Note: the PDK is modified. The flow below ran on IHP SG13G2 with a modified .lib file, in which the cells' delays, pin capacitances and power were randomly rescaled. The results are therefore not those of the original IHP SG13G2. The other PDK files (.lef, .gds, wire RC) are unchanged.

--- src/rtl/piso_serializer_pkg.sv ---
// Shared types for the serial framer: shifter state encoding and the start-bit level.
package serial_pkg;

  typedef enum logic [1:0] {
    IDLE  = 2'd0,
    START = 2'd1,
    DATA  = 2'd2
  } ser_state_t;

  localparam logic START_BIT = 1'b1;

endpackage

--- src/rtl/piso_serializer.sv ---
// Parallel-in/serial-out framer: one-word holding buffer feeding a shifter that emits
// an optional start bit plus W data bits, one bit per clock, on registered outputs.
module piso_serializer
  import serial_pkg::*;
#(
  parameter int W         = 8,
  parameter int MSB_FIRST = 1,
  parameter int FRAMED    = 1
) (
  input  logic         clk,
  input  logic         rst,
  input  logic [W-1:0] in_data,
  input  logic         in_valid,
  output logic         in_ready,
  output logic         dout,
  output logic         dout_valid,
  output logic         busy
);

  localparam int            CW       = $clog2(W);
  localparam logic [CW-1:0] LAST_IDX = CW'(W - 1);

  ser_state_t    r_state;
  logic [W-1:0]  r_hold;
  logic          r_hold_full;
  logic [W-1:0]  r_shift;
  logic [CW-1:0] r_cnt;
  logic          r_dout;
  logic          r_dout_valid;

  logic          w_accept;
  logic          w_last;
  logic          w_reload;
  logic          w_bypass;
  logic [W-1:0]  w_next_word;

  function automatic logic first_bit(input logic [W-1:0] word);
    return (MSB_FIRST != 0) ? word[W-1] : word[0];
  endfunction

  function automatic logic [W-1:0] shift_once(input logic [W-1:0] word);
    return (MSB_FIRST != 0) ? {word[W-2:0], 1'b0} : {1'b0, word[W-1:1]};
  endfunction

  assign in_ready    = rst & ~r_hold_full;
  assign w_accept    = in_valid & in_ready;
  assign w_last      = (r_state == DATA) && (r_cnt == LAST_IDX);
  // A word accepted on the last-bit edge with an empty buffer goes straight to the shifter.
  assign w_bypass    = w_last & ~r_hold_full & w_accept;
  assign w_reload    = ((r_state == IDLE) && r_hold_full) || (w_last && (r_hold_full || w_accept));
  assign w_next_word = r_hold_full ? r_hold : in_data;

  assign dout        = r_dout;
  assign dout_valid  = r_dout_valid;
  assign busy        = (r_state != IDLE) | r_hold_full;

  // Holding buffer and shifter FSM with registered serial outputs.
  always_ff @(posedge clk or negedge rst) begin
    if (!rst) begin
      r_state      <= IDLE;
      r_hold       <= '0;
      r_hold_full  <= 1'b0;
      r_shift      <= '0;
      r_cnt        <= '0;
      r_dout       <= 1'b0;
      r_dout_valid <= 1'b0;
    end else begin
      if (w_accept && !w_bypass) begin
        r_hold      <= in_data;
        r_hold_full <= 1'b1;
      end else if (w_reload) begin
        r_hold_full <= 1'b0;
      end else begin
        r_hold_full <= r_hold_full;
      end

      if (w_reload) begin
        r_cnt        <= '0;
        r_dout_valid <= 1'b1;
        if (FRAMED != 0) begin
          r_state <= START;
          r_shift <= w_next_word;
          r_dout  <= START_BIT;
        end else begin
          r_state <= DATA;
          r_shift <= shift_once(w_next_word);
          r_dout  <= first_bit(w_next_word);
        end
      end else begin
        case (r_state)
          START: begin
            r_state      <= DATA;
            r_shift      <= shift_once(r_shift);
            r_dout       <= first_bit(r_shift);
            r_dout_valid <= 1'b1;
            r_cnt        <= '0;
          end
          DATA: begin
            if (w_last) begin
              r_state      <= IDLE;
              r_dout       <= 1'b0;
              r_dout_valid <= 1'b0;
            end else begin
              r_shift      <= shift_once(r_shift);
              r_dout       <= first_bit(r_shift);
              r_dout_valid <= 1'b1;
              r_cnt        <= r_cnt + CW'(1);
            end
          end
          IDLE: begin
            r_dout       <= 1'b0;
            r_dout_valid <= 1'b0;
          end
          default: begin
            r_state      <= IDLE;
            r_dout       <= 1'b0;
            r_dout_valid <= 1'b0;
          end
        endcase
      end
    end
  end

endmodule

--- config.mk ---
export PLATFORM = ihp-sg13g2
export DESIGN_NAME = piso_serializer
export DESIGN_NICKNAME = d
export VERILOG_FILES = /design/src/rtl/piso_serializer_pkg.sv /design/src/rtl/piso_serializer.sv
export SDC_FILE = /design/constraint.sdc
export NUM_CORES = 1
export LEC_CHECK = 0
export BUFFER_PORTS_ARGS = -buffer_cell sg13g2_buf_2
export CAP_MARGIN = 20
export CELL_PAD_IN_SITES_DETAIL_PLACEMENT = 2
export CELL_PAD_IN_SITES_GLOBAL_PLACEMENT = 2
export CORE_MARGIN = 25
export CORE_UTILIZATION = 39
export DETAILED_ROUTE_END_ITERATION = 8
export LIB_FILES = /design/modified/sg13g2_stdcell_typ_1p20V_25C.lib
export PLACE_DENSITY = 0.91
export SLEW_MARGIN = 40
export SYNTH_ARGS = -nofsm -noshare
export SYNTH_HDL_FRONTEND = slang
export SYNTH_SLANG_ARGS = --single-unit
--- constraint.sdc ---
create_clock -name clk -period 1.54 [get_ports clk]
set_clock_uncertainty 0.15 [all_clocks]
set_input_delay 0.077 -clock clk [delete_from_list [all_inputs] [get_ports clk]]
set_output_delay 0.077 -clock clk [all_outputs]
set_load 0.02 [all_outputs]
--- ihp-sg13g2_excerpts/config.mk ---
# Some lines of ihp-sg13g2/config.mk
# The design's config.mk overrides what is set with ?=.
export DONT_USE_CELLS += \
sg13g2_lgcp_1 \
sg13g2_sighold \
sg13g2_slgcp_1 \
sg13g2_dfrbp_2
export IO_PLACER_V ?= Metal2
export IO_PLACER_H ?= Metal3
export MIN_ROUTING_LAYER    ?= Metal2
export MAX_ROUTING_LAYER    ?= Metal5
--- ihp-sg13g2_excerpts/tech.lef ---
# Some lines of ihp-sg13g2/lef/sg13g2_tech.lef
LAYER Metal1
  TYPE ROUTING ;
  DIRECTION HORIZONTAL ;
  PITCH 0.42 ;
  WIDTH 0.16 ;
END Metal1
LAYER Metal2
  TYPE ROUTING ;
  DIRECTION VERTICAL ;
  PITCH 0.48 ;
  WIDTH 0.20 ;
END Metal2
LAYER Metal3
  TYPE ROUTING ;
  DIRECTION HORIZONTAL ;
  PITCH 0.42 ;
  WIDTH 0.20 ;
END Metal3
LAYER Metal4
  TYPE ROUTING ;
  DIRECTION VERTICAL ;
  PITCH 0.48 ;
  WIDTH 0.20 ;
END Metal4
LAYER Metal5
  TYPE ROUTING ;
  DIRECTION HORIZONTAL ;
  PITCH 0.42 ;
  WIDTH 0.20 ;
END Metal5
# Some lines of ihp-sg13g2/lef/sg13g2_stdcell.lef
SITE CoreSite
  CLASS CORE ;
  SIZE 0.48 BY 3.78 ;
END CoreSite
--- ihp-sg13g2_excerpts/setRC.tcl ---
# Some lines of ihp-sg13g2/setRC.tcl
# kohm/um and pF/um, for estimates until the routed wires are extracted.
set_layer_rc -layer Metal2 -resistance 2.53519E-03 -capacitance 1.69121E-04
set_layer_rc -layer Metal3 -resistance 1.54329E-03 -capacitance 1.82832E-04
set_layer_rc -layer Metal4 -resistance 6.31424E-04 -capacitance 1.66454E-04
set_layer_rc -layer Metal5 -resistance 6.84051E-04 -capacitance 8.57431E-05
set_wire_rc -signal -resistance 2.07259E-03 -capacitance 1.73072E-04
set_wire_rc -clock -resistance 2.48603E-03 -capacitance 1.44812E-04
--- ihp-sg13g2_excerpts/modified/cells.lib ---
/* modified .lib: these are not the original PDK's values */
/* Excerpt of the modified library that the flow read. It holds, for a selection of cell families,
   the type with the most instances after synthesis of run 1. Some cells of the worst setup path
   after synthesis of run 1 are included. Delay tables are given for some arcs of that path, cut to
   the rows and columns near its slews and loads. Where several tables fit an arc's edges, the
   slowest sets its delay; tables that set no delay on this path are left out. The other tables are
   samples, cut to their first index points. Everything else is left out. */
/* /design/modified/sg13g2_stdcell_typ_1p20V_25C.lib (modified) */
library (sg13g2_stdcell_typ_1p20V_25C) {
  delay_model : table_lookup;
  capacitive_load_unit (1,pf);
  leakage_power_unit : "1pW";
  time_unit : "1ns";
  voltage_unit : "1V";
  input_threshold_pct_fall : 50;
  input_threshold_pct_rise : 50;
  nom_voltage : 1.2;
  output_threshold_pct_fall : 50;
  output_threshold_pct_rise : 50;
  slew_lower_threshold_pct_fall : 20;
  slew_lower_threshold_pct_rise : 20;
  slew_upper_threshold_pct_fall : 80;
  slew_upper_threshold_pct_rise : 80;
  power_lut_template (POWER_7x7ds1) {
    variable_1 : input_transition_time;
    variable_2 : total_output_net_capacitance;
  }
  lu_table_template (TIMING_DELAY_7x7ds1) {
    variable_1 : input_net_transition;
    variable_2 : total_output_net_capacitance;
  }
  power_lut_template (passive_POWER_7x1ds1) {
    variable_1 : input_transition_time;
  }
  cell (sg13g2_a21o_1) {
    area : 12.7008;
    pin (X) {
      direction : "output";
      function : "((A1*A2)+B1)";
      timing () {
        related_pin : "A2";
        timing_sense : positive_unate;
        timing_type : combinational;
        when : "!B1";
        cell_fall (TIMING_DELAY_7x7ds1) {
          index_1 ("0.0186, 0.0966");
          index_2 ("0.001, 0.0234");
          values ( \
            "0.128708, 0.211242", \
            "0.168709, 0.252086" \
          );
        }
      }
    }
    pin (A1) {
      direction : "input";
      capacitance : 0.00203818;
      rise_capacitance : 0.00203248;
      fall_capacitance : 0.00204389;
    }
    pin (A2) {
      direction : "input";
      capacitance : 0.00210551;
      rise_capacitance : 0.00213854;
      fall_capacitance : 0.00207246;
    }
    pin (B1) {
      direction : "input";
      capacitance : 0.00197372;
      rise_capacitance : 0.00202197;
      fall_capacitance : 0.00192548;
    }
  }
  cell (sg13g2_a22oi_1) {
    area : 10.8486;
    cell_leakage_power : 165.249;
    pin (Y) {
      direction : "output";
      function : "!((A1*A2)+(B1*B2))";
    }
    pin (A1) {
      direction : "input";
      capacitance : 0.00232771;
      rise_capacitance : 0.00231043;
      fall_capacitance : 0.00234499;
    }
    pin (A2) {
      direction : "input";
      capacitance : 0.00232177;
      rise_capacitance : 0.0023603;
      fall_capacitance : 0.00228325;
    }
    pin (B1) {
      direction : "input";
      capacitance : 0.0022784;
      rise_capacitance : 0.00238129;
      fall_capacitance : 0.00217553;
    }
    pin (B2) {
      direction : "input";
      capacitance : 0.00226154;
      rise_capacitance : 0.00230909;
      fall_capacitance : 0.002214;
    }
  }
  cell (sg13g2_and3_1) {
    area : 12.7008;
    cell_leakage_power : 124.663;
    pin (X) {
      direction : "output";
      function : "(A*B*C)";
      timing () {
        related_pin : "A";
        timing_sense : positive_unate;
        timing_type : combinational;
        cell_rise (TIMING_DELAY_7x7ds1) {
          index_1 ("0.0186, 0.0966");
          index_2 ("0.001, 0.0234");
          values ( \
            "0.121366, 0.223436", \
            "0.164295, 0.267054" \
          );
        }
      }
    }
    pin (A) {
      direction : "input";
      capacitance : 0.00251036;
      rise_capacitance : 0.00250331;
      fall_capacitance : 0.0025174;
    }
    pin (B) {
      direction : "input";
      capacitance : 0.00248927;
      rise_capacitance : 0.00253096;
      fall_capacitance : 0.00244757;
    }
    pin (C) {
      direction : "input";
      capacitance : 0.00249726;
      rise_capacitance : 0.00255084;
      fall_capacitance : 0.00244367;
    }
  }
  cell (sg13g2_buf_1) {
    area : 7.2576;
    cell_leakage_power : 134.587;
    pin (X) {
      direction : "output";
      function : "A";
      timing () {
        related_pin : "A";
        timing_sense : positive_unate;
        timing_type : combinational;
        cell_rise (TIMING_DELAY_7x7ds1) {
          index_1 ("0.0186, 0.0966");
          index_2 ("0.001, 0.0234");
          values ( \
            "0.0497009, 0.115315", \
            "0.0829743, 0.149228" \
          );
        }
      }
    }
    pin (A) {
      direction : "input";
      capacitance : 0.00219549;
      rise_capacitance : 0.00222395;
      fall_capacitance : 0.00216703;
    }
  }
  cell (sg13g2_dfrbpq_1) {
    area : 48.9888;
    cell_leakage_power : 653.46;
    pin (Q) {
      direction : "output";
      function : "IQ";
      timing () {
        related_pin : "CLK";
        timing_sense : non_unate;
        timing_type : rising_edge;
        cell_rise (TIMING_DELAY_7x7ds1) {
          index_1 ("0.0186, 0.0966");
          index_2 ("0.001, 0.0234");
          values ( \
            "0.135991, 0.192754", \
            "0.168678, 0.225941" \
          );
        }
      }
    }
    pin (CLK) {
      direction : "input";
      capacitance : 0.00224344;
      rise_capacitance : 0.00240517;
      fall_capacitance : 0.00205475;
      internal_power () {
        rise_power (passive_POWER_7x1ds1) {
          index_1 ("0.0186, 0.0966, 0.174");
          values ( \
            "0.00927931, 0.00895482, 0.008977" \
          );
        }
      }
    }
    pin (D) {
      direction : "input";
      capacitance : 0.00114989;
      rise_capacitance : 0.00114172;
      fall_capacitance : 0.00115807;
    }
    pin (RESET_B) {
      direction : "input";
      capacitance : 0.00412019;
      rise_capacitance : 0.00412824;
      fall_capacitance : 0.00411349;
    }
    ff (IQ,IQN) {
      clear : "RESET_B'";
      clocked_on : "CLK";
      next_state : "D";
    }
  }
  cell (sg13g2_inv_1) {
    area : 5.4432;
    cell_leakage_power : 64.2633;
    pin (Y) {
      direction : "output";
      function : "!(A)";
      timing () {
        related_pin : "A";
        timing_sense : negative_unate;
        timing_type : combinational;
        cell_rise (TIMING_DELAY_7x7ds1) {
          index_1 ("0.0186, 0.0966");
          index_2 ("0.001, 0.0234");
          values ( \
            "0.0275567, 0.113762", \
            "0.0533768, 0.170688" \
          );
        }
      }
    }
    pin (A) {
      direction : "input";
      capacitance : 0.00215059;
      rise_capacitance : 0.0021894;
      fall_capacitance : 0.00211178;
    }
  }
  cell (sg13g2_mux2_1) {
    area : 18.144;
    cell_leakage_power : 283.29;
    pin (X) {
      direction : "output";
      function : "(!S*A0)+(S*A1)";
      timing () {
        related_pin : "A0";
        timing_sense : positive_unate;
        timing_type : combinational;
        cell_rise (TIMING_DELAY_7x7ds1) {
          index_1 ("0.0186, 0.0966");
          index_2 ("0.001, 0.0234");
          values ( \
            "0.0816506, 0.154637", \
            "0.118354, 0.191684" \
          );
        }
      }
      internal_power () {
        related_pin : "S";
        rise_power (POWER_7x7ds1) {
          index_1 ("0.0186, 0.0966, 0.174");
          index_2 ("0.001, 0.0234, 0.039");
          values ( \
            "0.00862293, 0.0089845, 0.00901063", \
            "0.00853616, 0.00887939, 0.00893487", \
            "0.00850652, 0.00878249, 0.00884101" \
          );
        }
      }
    }
    pin (A0) {
      direction : "input";
      capacitance : 0.00236347;
      rise_capacitance : 0.00239956;
      fall_capacitance : 0.00232737;
    }
    pin (A1) {
      direction : "input";
      capacitance : 0.00245192;
      rise_capacitance : 0.00248787;
      fall_capacitance : 0.00241597;
    }
    pin (S) {
      direction : "input";
      capacitance : 0.00429276;
      rise_capacitance : 0.0043321;
      fall_capacitance : 0.00425343;
    }
  }
  cell (sg13g2_nand2_1) {
    area : 7.2576;
    cell_leakage_power : 125.118;
    pin (Y) {
      direction : "output";
      function : "!(A*B)";
    }
    pin (A) {
      direction : "input";
      capacitance : 0.00314566;
      rise_capacitance : 0.00319113;
      fall_capacitance : 0.0031002;
    }
    pin (B) {
      direction : "input";
      capacitance : 0.00324615;
      rise_capacitance : 0.00337467;
      fall_capacitance : 0.00311762;
    }
  }
  cell (sg13g2_nand4_1) {
    area : 10.8864;
    pin (Y) {
      direction : "output";
      function : "!(A*B*C*D)";
      timing () {
        related_pin : "C";
        timing_sense : negative_unate;
        timing_type : combinational;
        cell_fall (TIMING_DELAY_7x7ds1) {
          index_1 ("0.0186, 0.0966");
          index_2 ("0.001, 0.0234, 0.039");
          values ( \
            "0.0902763, 0.29311, 0.432768", \
            "0.119518, 0.327296, 0.46743" \
          );
        }
      }
    }
    pin (A) {
      direction : "input";
      capacitance : 0.00312942;
      rise_capacitance : 0.00316369;
      fall_capacitance : 0.00309514;
    }
    pin (B) {
      direction : "input";
      capacitance : 0.00328127;
      rise_capacitance : 0.00338661;
      fall_capacitance : 0.00317592;
    }
    pin (C) {
      direction : "input";
      capacitance : 0.00330169;
      rise_capacitance : 0.00342088;
      fall_capacitance : 0.00318249;
    }
    pin (D) {
      direction : "input";
      capacitance : 0.00326928;
      rise_capacitance : 0.00340218;
      fall_capacitance : 0.00313639;
    }
  }
  cell (sg13g2_nor2_1) {
    area : 7.2576;
    pin (Y) {
      direction : "output";
      function : "!(A+B)";
      timing () {
        related_pin : "A";
        timing_sense : negative_unate;
        timing_type : combinational;
        cell_fall (TIMING_DELAY_7x7ds1) {
          index_1 ("0.174, 0.3294");
          index_2 ("0.001, 0.0234");
          values ( \
            "0.0758247, 0.180855", \
            "0.0988275, 0.241737" \
          );
        }
      }
    }
    pin (A) {
      direction : "input";
      capacitance : 0.00255417;
      rise_capacitance : 0.00253023;
      fall_capacitance : 0.00257811;
    }
    pin (B) {
      direction : "input";
      capacitance : 0.00245201;
      rise_capacitance : 0.00251393;
      fall_capacitance : 0.00239009;
    }
  }
  cell (sg13g2_nor2b_1) {
    area : 9.072;
    cell_leakage_power : 162.823;
    pin (Y) {
      direction : "output";
      function : "!(A+!B_N)";
    }
    pin (A) {
      direction : "input";
      capacitance : 0.00245572;
      rise_capacitance : 0.0025178;
      fall_capacitance : 0.00239365;
    }
    pin (B_N) {
      direction : "input";
      capacitance : 0.00190338;
      rise_capacitance : 0.00192875;
      fall_capacitance : 0.00187802;
    }
  }
  cell (sg13g2_o21ai_1) {
    area : 9.072;
    cell_leakage_power : 136.771;
    pin (Y) {
      direction : "output";
      function : "!((A1+A2)*B1)";
      timing () {
        related_pin : "A1";
        timing_sense : negative_unate;
        timing_type : combinational;
        cell_rise (TIMING_DELAY_7x7ds1) {
          index_1 ("0.0186, 0.0966, 0.174");
          index_2 ("0.001, 0.0234");
          values ( \
            "0.0534732, 0.178902", \
            "0.0762786, 0.204826", \
            "0.0911072, 0.227012" \
          );
        }
      }
      internal_power () {
        related_pin : "B1";
        rise_power (POWER_7x7ds1) {
          index_1 ("0.0186, 0.0966");
          index_2 ("0.001, 0.0234, 0.039");
          values ( \
            "0.00186423, 0.00242956, 0.00242117", \
            "0.00169541, 0.00216974, 0.00221264" \
          );
        }
      }
    }
    pin (A1) {
      direction : "input";
      capacitance : 0.00289953;
      rise_capacitance : 0.00297919;
      fall_capacitance : 0.00281987;
    }
    pin (A2) {
      direction : "input";
      capacitance : 0.00287292;
      rise_capacitance : 0.00303368;
      fall_capacitance : 0.00271215;
    }
    pin (B1) {
      direction : "input";
      capacitance : 0.00276028;
      rise_capacitance : 0.00283767;
      fall_capacitance : 0.00268289;
    }
  }
  cell (sg13g2_or3_1) {
    area : 12.7008;
    cell_leakage_power : 147.527;
    pin (X) {
      direction : "output";
      function : "(A+B+C)";
      timing () {
        related_pin : "A";
        timing_sense : positive_unate;
        timing_type : combinational;
        cell_rise (TIMING_DELAY_7x7ds1) {
          index_1 ("0.0186, 0.0966");
          index_2 ("0.001, 0.0234, 0.039");
          values ( \
            "0.0600375, 0.122943, 0.163594", \
            "0.0980611, 0.161334, 0.201947" \
          );
        }
      }
    }
    pin (A) {
      direction : "input";
      capacitance : 0.00238669;
      rise_capacitance : 0.00239643;
      fall_capacitance : 0.00237697;
    }
    pin (B) {
      direction : "input";
      capacitance : 0.00232542;
      rise_capacitance : 0.00235923;
      fall_capacitance : 0.00229161;
    }
    pin (C) {
      direction : "input";
      capacitance : 0.00221083;
      rise_capacitance : 0.00229944;
      fall_capacitance : 0.00212224;
    }
  }
  cell (sg13g2_xor2_1) {
    area : 14.5152;
    cell_leakage_power : 171.88;
    pin (X) {
      direction : "output";
      function : "(A^B)";
      timing () {
        related_pin : "A";
        timing_sense : non_unate;
        timing_type : combinational;
        cell_rise (TIMING_DELAY_7x7ds1) {
          index_1 ("0.0186, 0.0966, 0.174");
          index_2 ("0.001, 0.0234, 0.039");
          values ( \
            "0.0757568, 0.24596, 0.362533", \
            "0.112668, 0.288659, 0.405611", \
            "0.135257, 0.324603, 0.442533" \
          );
        }
      }
    }
    pin (A) {
      direction : "input";
      capacitance : 0.00603253;
      rise_capacitance : 0.00610433;
      fall_capacitance : 0.00596072;
    }
    pin (B) {
      direction : "input";
      capacitance : 0.00539239;
      rise_capacitance : 0.00547761;
      fall_capacitance : 0.00530717;
    }
  }
}
The following results are with the modified .lib, not the original.
The excerpt's cells in the synthesized netlist of run 1 --
Cells by type:
- dfrbpq_1 | number 24, area of all instances 1175.7 µm²
- mux2_1 | number 15, area of all instances 272.2 µm²
- o21ai_1 | number 9, area of all instances 81.6 µm²
- inv_1 | number 8, area of all instances 43.5 µm²
- a22oi_1 | number 7, area of all instances 75.9 µm²
- nand2_1 | number 7, area of all instances 50.8 µm²
- nor2b_1 | number 4, area of all instances 36.3 µm²
- a21o_1 | number 3, area of all instances 38.1 µm²
- nand4_1 | number 3, area of all instances 32.7 µm²
- buf_1 | number 2, area of all instances 14.5 µm²
- nor2_1 | number 2, area of all instances 14.5 µm²
- xor2_1 | number 1, area of all instances 14.5 µm²
- and3_1 | number 1, area of all instances 12.7 µm²
- or3_1 | number 1, area of all instances 12.7 µm²
- other types (8) | number 13, area of all instances 127.0 µm²
- total | number 100, area of all instances 2002.8 µm²

Slew, load and delay along the worst setup path after synthesis of run 1 --
Ideal clock, no wire load.
Launch: path kind register -> register, clock arrival at the launching flip-flop 0.0000 ns
Arc by arc:
- dfrbpq_1 | arc CLK -> Q, edges rise -> rise, input transition 0.0000 ns, fanout 7, output load 0.0204 pF, arc delay 0.1772 ns, output arrival 0.1772 ns
- nand4_1 | arc C -> Y, edges rise -> fall, input transition 0.0797 ns, fanout 3, output load 0.0076 pF, arc delay 0.1743 ns, output arrival 0.3516 ns
- a221oi_1 | arc A1 -> Y, edges fall -> rise, input transition 0.1461 ns, fanout 4, output load 0.0096 pF, arc delay 0.2901 ns, output arrival 0.6416 ns
- nor2_1 | arc A -> Y, edges rise -> fall, input transition 0.2416 ns, fanout 2, output load 0.0103 pF, arc delay 0.1365 ns, output arrival 0.7781 ns
- a21o_1 | arc A2 -> X, edges fall -> fall, input transition 0.0950 ns, fanout 1, output load 0.0012 pF, arc delay 0.1685 ns, output arrival 0.9466 ns
End of the path: data arrival time 0.9466 ns, required time 1.2847 ns, slack 0.3380 ns

The following results are with the modified .lib, not the original.
==> summary.txt, run 1 <==
Finish
  – Most frequent cells in the layout: 24 x dfrbpq_1, 15 x mux2_1, 15 x buf_2
  – Layout area overhead: 19.47%
  – Commonest non-fill, non-tap cell in the layout: dfrbpq_1
  – Layout cell share with drive strength beyond 1: between 10% and 20%
  – Diode count: 0
  – Final Net Count: 147

Setup path
  – Setup crit end kind: flip-flop
  – Worst R2R Setup Slack: between 0.05 and 0.06 ns
  – WP buf/inv: 2
  – Max incr delay on CP: 0.31 ns
  – R2r endpoint: r_shift[4]$_DFFE_PN0P_
  – CP top delay family: compound AO/OA/AOI/OAI gates
  – Slowest-stage cell, CP: a221oi_1
  – Critical path class: flip-flop to flip-flop
  – Nature of the critical path startpoint: flip-flop
  – Required time worst endpoint: 1.47 ns
  – CP cell instances: nand4_1 -> a221oi_1 -> buf_2 -> buf_1 -> a22oi_1 -> o21ai_1
  – Reg2reg path depth: 6
  – Critical Path Fanout Max: 8
  – R2r startpoint: r_state[1]$_DFFE_PN0P_
  – CP arrival: roughly 1.4 ns

Power and ir drop
  – Lkg Pwr: around 270 nW
  – Power density over the cells: 912.1 nW/um^2
  – Highest ir drop seen on vdd: roughly 0.0060 V

Detailed routing
  – Vias per inst: roughly 6.5
  – DRT iter0 DRCs: 30
  – Routed WL: about 4.4 mm
  – Routed length per instance: between 30 and 40 microns
  – First-pass detailed-route iteration total: 4
  – Antenna Violating Nets Remaining: 0
  – Vias: slightly below 900
  – Detailed-route DRC error count: 0

Placement
  – Post-Place Worst Slack: 0.07467 ns
  – Port-buffer cells: 14
  – Detailed placement HPWL: between 2 and 3 mm
  – Final Wtd Congestion: 0.4476

Die
  – Tap cells: 0
  – Die area: approximately 15000 sq um
  – Initial core utilization: around two fifths
  – Die Span Y: 121.7 microns
  – Core area: a little under 5000 sq um
  – Io pins: 15
  – Die Wd: approximately 120 microns
  – Rows: 18

Timing
  – Final setup viols: 0
  – Slew Limit Fails: 0
  – Max-fanout violation count: 0
  – Max Fclk: 674.8 MHz
  – Slew @ Worst Pin: around 0.28 ns
  – Final Cycle Share: 96.22%
  – Tmin final: around 1.5 ns
  – Setup TNS: 0 ns
  – Setup WS post-layout: 0.05816 ns
  – Final Hold Fails: 0
  – Max_slew headroom: about nine tenths

GRT
  – Gr ovfl total: 0
  – First-pass GRT wire length: 6.609 mm
  – Number of global-route vias before repair: 938
  – Largest net degree at the start of global routing: 9
  – Global-route usage over all layers: 4.226%
  – Initial antenna violation count: 0

Clocking
  – CTS tree: done
  – TritonCTS Sinks: 24
  – H-Tree Depth: 2
  – Root Driver: buf_4
  – Clock latency at the later pin of the worst-skew pair: 0.19 ns
  – Number of buffers created by CTS: 5
  – Clock transition at the registers of the reported paths: approximately 0.040 ns
  – CTS max path bufs: 2

Min path
  – Hold Crit Endpoint: r_hold_full$_DFFE_PN0P_
  – Hold_sp: in_valid
  – Worst hold path class: input pin to flip-flop
  – Worst Hold Depth: 3

Synth
  – Sequential-to-total area share from yosys stat: between 50% and 60%
  – Mapped Nets: approximately 110
  – Yosys reg bits: 24
  – Unique masters post-synth: 22
  – Syn Std Cell Area: between 2000 and 2500 sq um
  – Cells after Synth: 100
  – Syn_area_per_cell: between 20 and 25 sq um
  – Syn. warnings: 1

Run status
  – Status: finished, final reports clean

Flow run
  – Max-Cap Viols: 0
-- synthesized netlist by cell type, drive strengths merged --
cell type  number  area (sq um)
nand2b          2         18.14
nand2           7         50.80
mux2           15         272.2
nor2            2         14.52
nand3b          1         12.70
dfrbpq         24          1176
a22oi           7         75.94
or3             1         12.70
a221oi          1         14.52
nor3            1         9.072
and3            1         12.70
o21ai           9         81.65
a21oi           5         45.36
a21o            3         38.10
nand4           3         32.66
buf             3         23.59
xor2            1         14.52
nor2b           4         36.29
inv            10         61.69
-- cells by family after synthesis --
family | Yosys count | synth area share, %
compound gates | 25 | 12.76
flops | 24 | 58.70
simple gates | 22 | 9.965
mux | 15 | 13.59
buf+inv | 13 | 4.258
xor+xnor | 1 | 0.7247
-- power by group --
part	switching (W)	total, W	internal, W
combinational	0.000388	0.000753	0.000365
clock	0.000117	0.000221	0.000104
sequential	0.000144	0.00121	0.00107
-- state kept, by name, summed over array words and instances (netlist names) --
| name | count |
|---|---|
| dout_valid | 1 |
| r_cnt | 3 |
| r_state | 2 |
| dout | 1 |
| r_shift | 8 |
| r_hold | 8 |
| r_hold_full | 1 |
-- per-layer routing --
layer   vias to the layer above  track usage [%]  wire, microns
Metal1                      445                -              -
Metal2                      422            11.87           2704
Metal3                        6            5.779           1633
Metal4                        0                0             20
Metal5                        -                0              0
-- worst reg2reg max path, stage delays in order, from the launching register on --
cell,delay [ns]
dfrbpq_1,0.24
nand4_1,0.23
a221oi_1,0.31
buf_2,0.17
buf_1,0.14
a22oi_1,0.11
o21ai_1,0.04
-- metrics by stage --
stage / area, sq um / util, % / hold slack [ns] / total power [W] / cells
final: 2393 / 49.51 / 0.04079 / 0.002183 / 134
after global routing: 2393 / 49.51 / 0.05244 / 0.002314 / 134
after CTS: 2377 / 49.17 / 0.01032 / 0.002162 / 132
after detailed placement: 2157 / 44.63 / 0.1113 / 0.001920 / 118
after global placement: 2157 / 44.63 / 0.09974 / 0.001861 / 118
after floorplan: 2003 / - / 0.01140 / 0.001679 / 100
-- area by class of cell --
type	instances	area (sq um)
fillers	305	2440
flip-flops and latches	24	1176
multi-input cells	63	742.1
repair buffers	32	341.1
clock buffers	5	72.58
inverters	10	61.69
-- repair_timing --
item	CTS	global route
setup endpoints to repair	0	6
setup buffers	0	2
hold buffers	9	0
endpoints found under the hold margin	12	0
resized for setup	0	1
-- worst max-delay path by stage --
stage	startpoint	end	slack [ns]	cells past startpoint
floorplan	r_cnt[0]$_DFFE_PN0P_	r_cnt[0]$_DFFE_PN0P_	0.34	4
global placement	r_state[1]$_DFFE_PN0P_	r_shift[4]$_DFFE_PN0P_	0.20	6
detailed placement	r_state[1]$_DFFE_PN0P_	r_shift[4]$_DFFE_PN0P_	0.07	6
CTS	r_state[1]$_DFFE_PN0P_	r_shift[4]$_DFFE_PN0P_	0.05	6
global route	r_state[1]$_DFFE_PN0P_	r_shift[4]$_DFFE_PN0P_	-0.07	6
finish	r_state[1]$_DFFE_PN0P_	r_shift[4]$_DFFE_PN0P_	0.06	6
Power figures use the tool's default switching activity.
==> inputs of run 2 (changes only) <==
Settings changed: CORE_UTILIZATION 39 to 42, PLACE_DENSITY 0.91 to 0.95.
Clock period 1.54 ns to 1.75 ns, I/O delays scaled along.
The following results are with the modified .lib, not the original.
==> run 2 against run 1 <==
  * Clock power fell by 34%
  * Via count fell by 1.6%
  * Non-clock buffer count fell by 2
  * Global-route usage fell by 0.17 points
  * Cell count fell by 1.5%
  * Count of clock-buffer cells in the layout did not move
  * Cell area fell by 2.2%
  * Die area fell by 4.2%
  * Maximum frequency rose by 1.0%
  * Sequential cell count did not move
==> summary.txt, run 2 (same netlist as run 1, synthesis figures left out) <==
Finish
  – Layout area overhead: 16.85%
  – Most frequent cells in the layout: 24 x dfrbpq_1, 19 x buf_2, 15 x mux2_1
  – Final Net Count: 145 (-1.4%)
  – Core Util, Final: 53.44% (+3.9 points)
  – Diode count: 0 (unchanged)
  – Largest regs: r_hold (8), r_shift (8), r_cnt (3)
  – Commonest non-fill, non-tap cell in the layout: dfrbpq_1
  – Layout cell share with drive strength beyond 1: 15.91% (-0.51 points)

Setup path
  – Critical Path Fanout Max: 8 (unchanged)
  – CP arrival: 1.41 ns (about the same)
  – Setup crit end kind: flip-flop
  – Critical path class: flip-flop to flip-flop
  – Nature of the critical path startpoint: flip-flop
  – Required time worst endpoint: 1.69 ns (+0.22 ns)

Die
  – Die Wd: 119.1 microns (-2.1%)
  – Rows: 17 (-1)
  – Die Span Y: 119.1 microns (-2.1%)
  – Core area: 4380 sq um (-9.4%)
  – Io pins: 15 (unchanged)
  – Initial core utilization: 45.73% (+4.3 points)
  – Die area: 14180 sq um (-4.2%)
  – Tap cells: 0 (unchanged)

Flow run
  – Max-Cap Viols: 0 (unchanged)

Detailed routing
  – Max layer used: Metal4
  – Wire length on Metal2: 2.370 mm (-12%)
  – Vias per inst: 6.508 (-0.11%)
  – DRT iter0 DRCs: 41 (+37%)
  – Metal3 wire len: 1.531 mm (-6.2%)
  – Routed length per instance: 29.65 microns (-8.8%)
  – Routed WL: 3.914 mm (-10%)
  – Antenna Violating Nets Remaining: 0 (unchanged)
  – First-pass detailed-route iteration total: 4 (unchanged)
  – Vias: 859 (-1.6%)
  – Detailed-route DRC error count: 0 (unchanged)
  – Metal4 wire length: 11 microns (-45%)

Min path
  – Worst hold path class: input pin to flip-flop

GRT
  – Number of global-route vias before repair: 903 (-3.7%)
  – Largest net degree at the start of global routing: 9 (unchanged)
  – Initial antenna violation count: 0 (unchanged)
  – Gr ovfl total: 0 (unchanged)
  – Global-route usage over all layers: 4.056% (-0.17 points)
  – First-pass GRT wire length: 6.098 mm (-7.7%)

Timing
  – RSZ-0062 raised after global routing: no
  – Max Fclk: 681.9 MHz (+1.0%)
  – Slew Limit Fails: 0 (unchanged)
  – Final Hold Fails: 0 (unchanged)
  – Slew @ Worst Pin: 0.3393 ns (+0.06036 ns)
  – Final Cycle Share: 83.80% (-12 points)
  – Tmin final: 1.466 ns (-0.01537 ns)
  – Max_slew headroom: 86.47% (-2.4 points)
  – Max-fanout violation count: 0 (unchanged)
  – Final setup viols: 0 (unchanged)
  – Setup TNS: 0 ns (unchanged)

Power and ir drop
  – Lkg Pwr: 229.8 nW (-16%)
  – Highest ir drop seen on vdd: 0.005452 V (-9.6%)
  – Power Total: 0.001841 W (-16%)
  – Power density over the cells: 786.5 nW/um^2 (-14%)

Clocking
  – Root Driver: buf_2
  – # Post-CTS Setup Buffers: 0 (unchanged)
  – Post-CTS Hold Fix Bufs: 8 (-1)
  – # resized after CTS: 0 (unchanged)
  – H-Tree Depth: 2 (unchanged)
  – Number of buffers created by CTS: 5 (unchanged)
  – CTS tree: done
  – Clock transition at the registers of the reported paths: 0.06 ns (+0.02 ns)
  – CTS max path bufs: 2 (unchanged)
  – TritonCTS Sinks: 24 (unchanged)
  – Clock latency at the later pin of the worst-skew pair: 0.19 ns (about the same)

Run status
  – Status: finished, final reports clean

Placement
  – Final Wtd Congestion: 0.4808 (+7.4%)
  – Detailed placement HPWL: 2.948 mm (-0.72%)
  – Port-buffer cells: 14 (unchanged)
run 2: cell types whose count changed in the layout (fill, tap and decap cells not counted), sizes merged:
cell         change
dlygate4sd3      -1
buf              -1
run 2: final timing paths:
check | endpoint | slack [ns] | startpoint | cells after the start
worst max-delay path | r_shift[7]$_DFFE_PN0P_ | 0.28 | r_state[1]$_DFFE_PN0P_ | 6
worst min-delay path | r_hold_full$_DFFE_PN0P_ | 0.04 | in_valid | 3
worst max register to register | r_shift[7]$_DFFE_PN0P_ | 0.28 | r_state[1]$_DFFE_PN0P_ | 6
worst min register to register | r_shift[2]$_DFFE_PN0P_ | 0.13 | r_shift[2]$_DFFE_PN0P_ | 2
max in group asynchronous | r_hold[4]$_DFFE_PN0P_ | 1.12 | rst | 3
min in group asynchronous | r_hold[5]$_DFFE_PN0P_ | 0.06 | rst | 2
run 2: per-stage QoR:
stage	setup slack [ns]	cells	instance area [sq um]	hold WS (ns)
final	0.2835	132	2341	0.03697
after global placement	0.3804	119	2165	0.1047
after CTS	0.2829	132	2341	0.03074
after floorplan	0.5480	100	2003	0.02190
after global routing	0.1161	132	2341	0.04083
after detailed placement	0.3051	119	2165	0.1089
run 2: worst max-delay path, stage by stage (launching register included):
cell and delay [ns]:
dfrbpq_1 0.24, nand4_1 0.19, a221oi_1 0.33, buf_1 0.20, buf_1 0.14, a22oi_1 0.08
o21ai_1 0.04
run 2: routing by layer:
metal / up-vias / track usage (%)
Metal1: 440 / -
Metal2: 413 / 11.13
Metal3: 6 / 5.742
Metal4: 0 / 0
Metal5: - / 0
run 2: area by class of cell:
type | count | area [sq um]
fill | 266 | 2039
sequential | 24 | 1176
multi-input combinational | 63 | 742.1
timing repair buffer | 30 | 315.7
inverter | 10 | 61.69
clock buffer | 5 | 45.36
run 2: where the power goes:
group	switching, W	total, W	internal (W)
combinational	0.000326	0.000643	0.000316
clock	0.0000967	0.000146	0.0000496
sequential	0.000118	0.00105	0.000933
==> inputs of run 3 (changes only) <==
Settings changed: CORE_UTILIZATION 42 to 35, PLACE_DENSITY 0.95 to 0.87.
Clock period 1.75 ns to 1.2 ns, I/O delays scaled along.
The following results are with the modified .lib, not the original.
==> run 3 against run 2 <==
  * The run now ends with negative setup slack unresolved
  * Cell count increased by 20%
  * Critical path type unchanged
  * Power increased by 75%
  * Die area increased by 11%
  * Routed wire length increased by 33%
  * Critical path depth increased by 5
  * Cell area increased by 14%
==> summary.txt, run 3 (same netlist as run 1, synthesis figures left out) <==
Run status
  – Status: finished, violations left
  – Failing checks: negative setup slack

Placement
  – Final Wtd Congestion: 0.4637 (-3.6%)
  – Detailed placement HPWL: 3.086 mm (+4.7%)
  – Post-Place Worst Slack: -0.03856 ns (-0.3436 ns)
  – Port-buffer cells: 14 (unchanged)

Timing
  – Slew Limit Fails: 0 (unchanged)
  – Max Fclk: 775.0 MHz (+14%)
  – Worst hold slack: 0.03476 ns (-0.002203 ns)
  – Max-fanout violation count: 0 (unchanged)
  – Tmin final: 1.290 ns (-0.1761 ns)
  – Final Hold Fails: 0 (unchanged)
  – Setup WS post-layout: -0.09035 ns (-0.3739 ns)
  – RSZ-0062 raised after global routing: yes
  – Final Cycle Share: 107.5% (+24 points)
  – Max_slew headroom: 91.32% (+4.9 points)
  – Slew @ Worst Pin: 0.2177 ns (-0.1216 ns)
  – Final setup viols: 13 (+13)

Clocking
  – Root Driver: buf_4
  – CTS tree: done
  – Number of buffers created by CTS: 5 (unchanged)
  – TritonCTS Sinks: 24 (unchanged)
  – Clock latency at the later pin of the worst-skew pair: 0.20 ns (about the same)
  – H-Tree Depth: 2 (unchanged)
  – Clock transition at the registers of the reported paths: 0.05 ns (about the same)
  – CTS max path bufs: 2 (unchanged)

Setup path
  – R2r startpoint: r_state[1]$_DFFE_PN0P_
  – Required time worst endpoint: 1.14 ns (-0.55 ns)
  – Nature of the critical path startpoint: flip-flop
  – Critical path class: flip-flop to flip-flop
  – WP buf/inv: 8 (+6)
  – Slowest-stage cell, CP: dfrbpq_2
  – CP startpoint: r_state[1]$_DFFE_PN0P_
  – R2r endpoint: r_hold_full$_DFFE_PN0P_
  – CP arrival: 1.23 ns (-0.18 ns)
  – Worst R2R Setup Slack: -0.09 ns (-0.37 ns)
  – Critical Path Fanout Max: 4 (-4)
  – Reg2reg path depth: 11 (+5)
  – Max incr delay on CP: 0.17 ns (-0.16 ns)
  – CP cell instances: buf_2 -> nand2b_1 -> buf_1 -> buf_1 -> buf_1 -> buf_1 -> buf_1 -> buf_1 -> buf_1 -> a21oi_2 -> nor2_2
  – Setup crit end kind: flip-flop
  – Most used cell, CP: buf_1
  – CP top delay family: buffers and inverters

Finish
  – Core Util, Final: 49.56% (-3.9 points)
  – Layout area overhead: 33.06%
  – Commonest non-fill, non-tap cell in the layout: dfrbpq_1
  – Final Net Count: 169 (+17%)
  – Layout cell share with drive strength beyond 1: 25.79% (+9.9 points)
  – Most frequent cells in the layout: 22 x dfrbpq_1, 21 x buf_2, 20 x buf_1
  – Diode count: 0 (unchanged)
  – Largest regs: r_hold (8), r_shift (8), r_cnt (3)

Die
  – Die Wd: 125.7 microns (+5.5%)
  – Die area: 15790 sq um (+11%)
  – Io pins: 15 (unchanged)
  – Die Span Y: 125.7 microns (+5.5%)
  – Rows: 19 (+2)
  – Core area: 5378 sq um (+23%)
  – Tap cells: 0 (unchanged)
  – Initial core utilization: 37.25% (-8.5 points)

Power and ir drop
  – Highest ir drop seen on vdd: 0.01422 V (+160%)
  – Lkg Pwr: 307.9 nW (+34%)
  – Power density over the cells: 1210 nW/um^2 (+54%)
  – Power Total: 0.003225 W (+75%)

GRT
  – Largest net degree at the start of global routing: 9 (unchanged)
  – Number of global-route vias before repair: 1103 (+22%)
  – Initial antenna violation count: 0 (unchanged)
  – Global-route usage over all layers: 4.790% (+0.73 points)
  – First-pass GRT wire length: 8.100 mm (+33%)
  – Gr ovfl total: 0 (unchanged)

Detailed routing
  – DRT iter0 DRCs: 84 (+100%)
  – Routed length per instance: 32.74 microns (+10%)
  – Routed WL: 5.205 mm (+33%)
  – Vias: 1004 (+17%)
  – Vias per inst: 6.314 (-3.0%)
  – Antenna Violating Nets Remaining: 0 (unchanged)
  – First-pass detailed-route iteration total: 3 (-1)
  – Detailed-route DRC error count: 0 (unchanged)

Flow run
  – Max-Cap Viols: 0 (unchanged)

Min path
  – Worst hold path class: input pin to async pin
run 3: repair_timing:
action,4_1_cts,5_1_grt
resized for setup,4,15
endpoints found under the setup margin,10,22
pin swaps,3,9
setup buffers,11,5
hold endpoints to repair,10,0
hold buffers,9,0
run 3: cell type report:
class	instances	area (sq um)
timing repair buffer	54	558.8
sequential	24	1179
inverter	10	65.32
fill	341	2713
clock buffer	5	72.58
multi-input combinational	63	772.9
clock inverter	3	16.33
run 3: metal layers:
layer | wire length [microns] | GRT usage (%) | vias to the layer above
Metal2 | 3129 | 13.89 | 512
Metal4 | 17 | 0 | 0
Metal5 | 0 | 0 | -
Metal1 | - | - | 488
Metal3 | 2058 | 6.199 | 4
run 3: where the power goes:
part	switching, W	internal (W)
clock	0.000171	0.000144
combinational	0.000701	0.000684
sequential	0.000155	0.00137
run 3: how the worst max path moves through the flow:
stage,slack [ns],depth (start not counted),end
global placement,0.02,7,r_shift[2]$_DFFE_PN0P_
CTS,0.002,6,r_cnt[0]$_DFFE_PN0P_
global route,-0.14,11,r_hold_full$_DFFE_PN0P_
finish,-0.09,11,r_hold_full$_DFFE_PN0P_
floorplan,0.007,4,r_hold[0]$_DFFE_PN0P_
detailed placement,-0.04,7,r_cnt[1]$_DFFE_PN0P_
run 3: worst register-to-register path: stages (launching register included):
cell	delay, ns
dfrbpq_2	0.17
buf_2	0.09
nand2b_1	0.12
buf_1	0.09
buf_1	0.07
buf_1	0.07
buf_1	0.08
buf_1	0.07
buf_1	0.07
buf_1	0.07
a21oi_2	0.09
nor2_2	0.05
run 3: per-stage QoR:
| stage | instance area [sq um] | instances | setup TNS (ns) |
|---|---|---|---|
| floorplan | 2005 | 100 | 0 |
| global placement | 2244 | 128 | 0 |
| detailed placement | 2244 | 128 | -0.1978 |
| CTS | 2586 | 156 | 0 |
| global route | 2665 | 159 | -2.102 |
| finish | 2665 | 159 | -0.6469 |
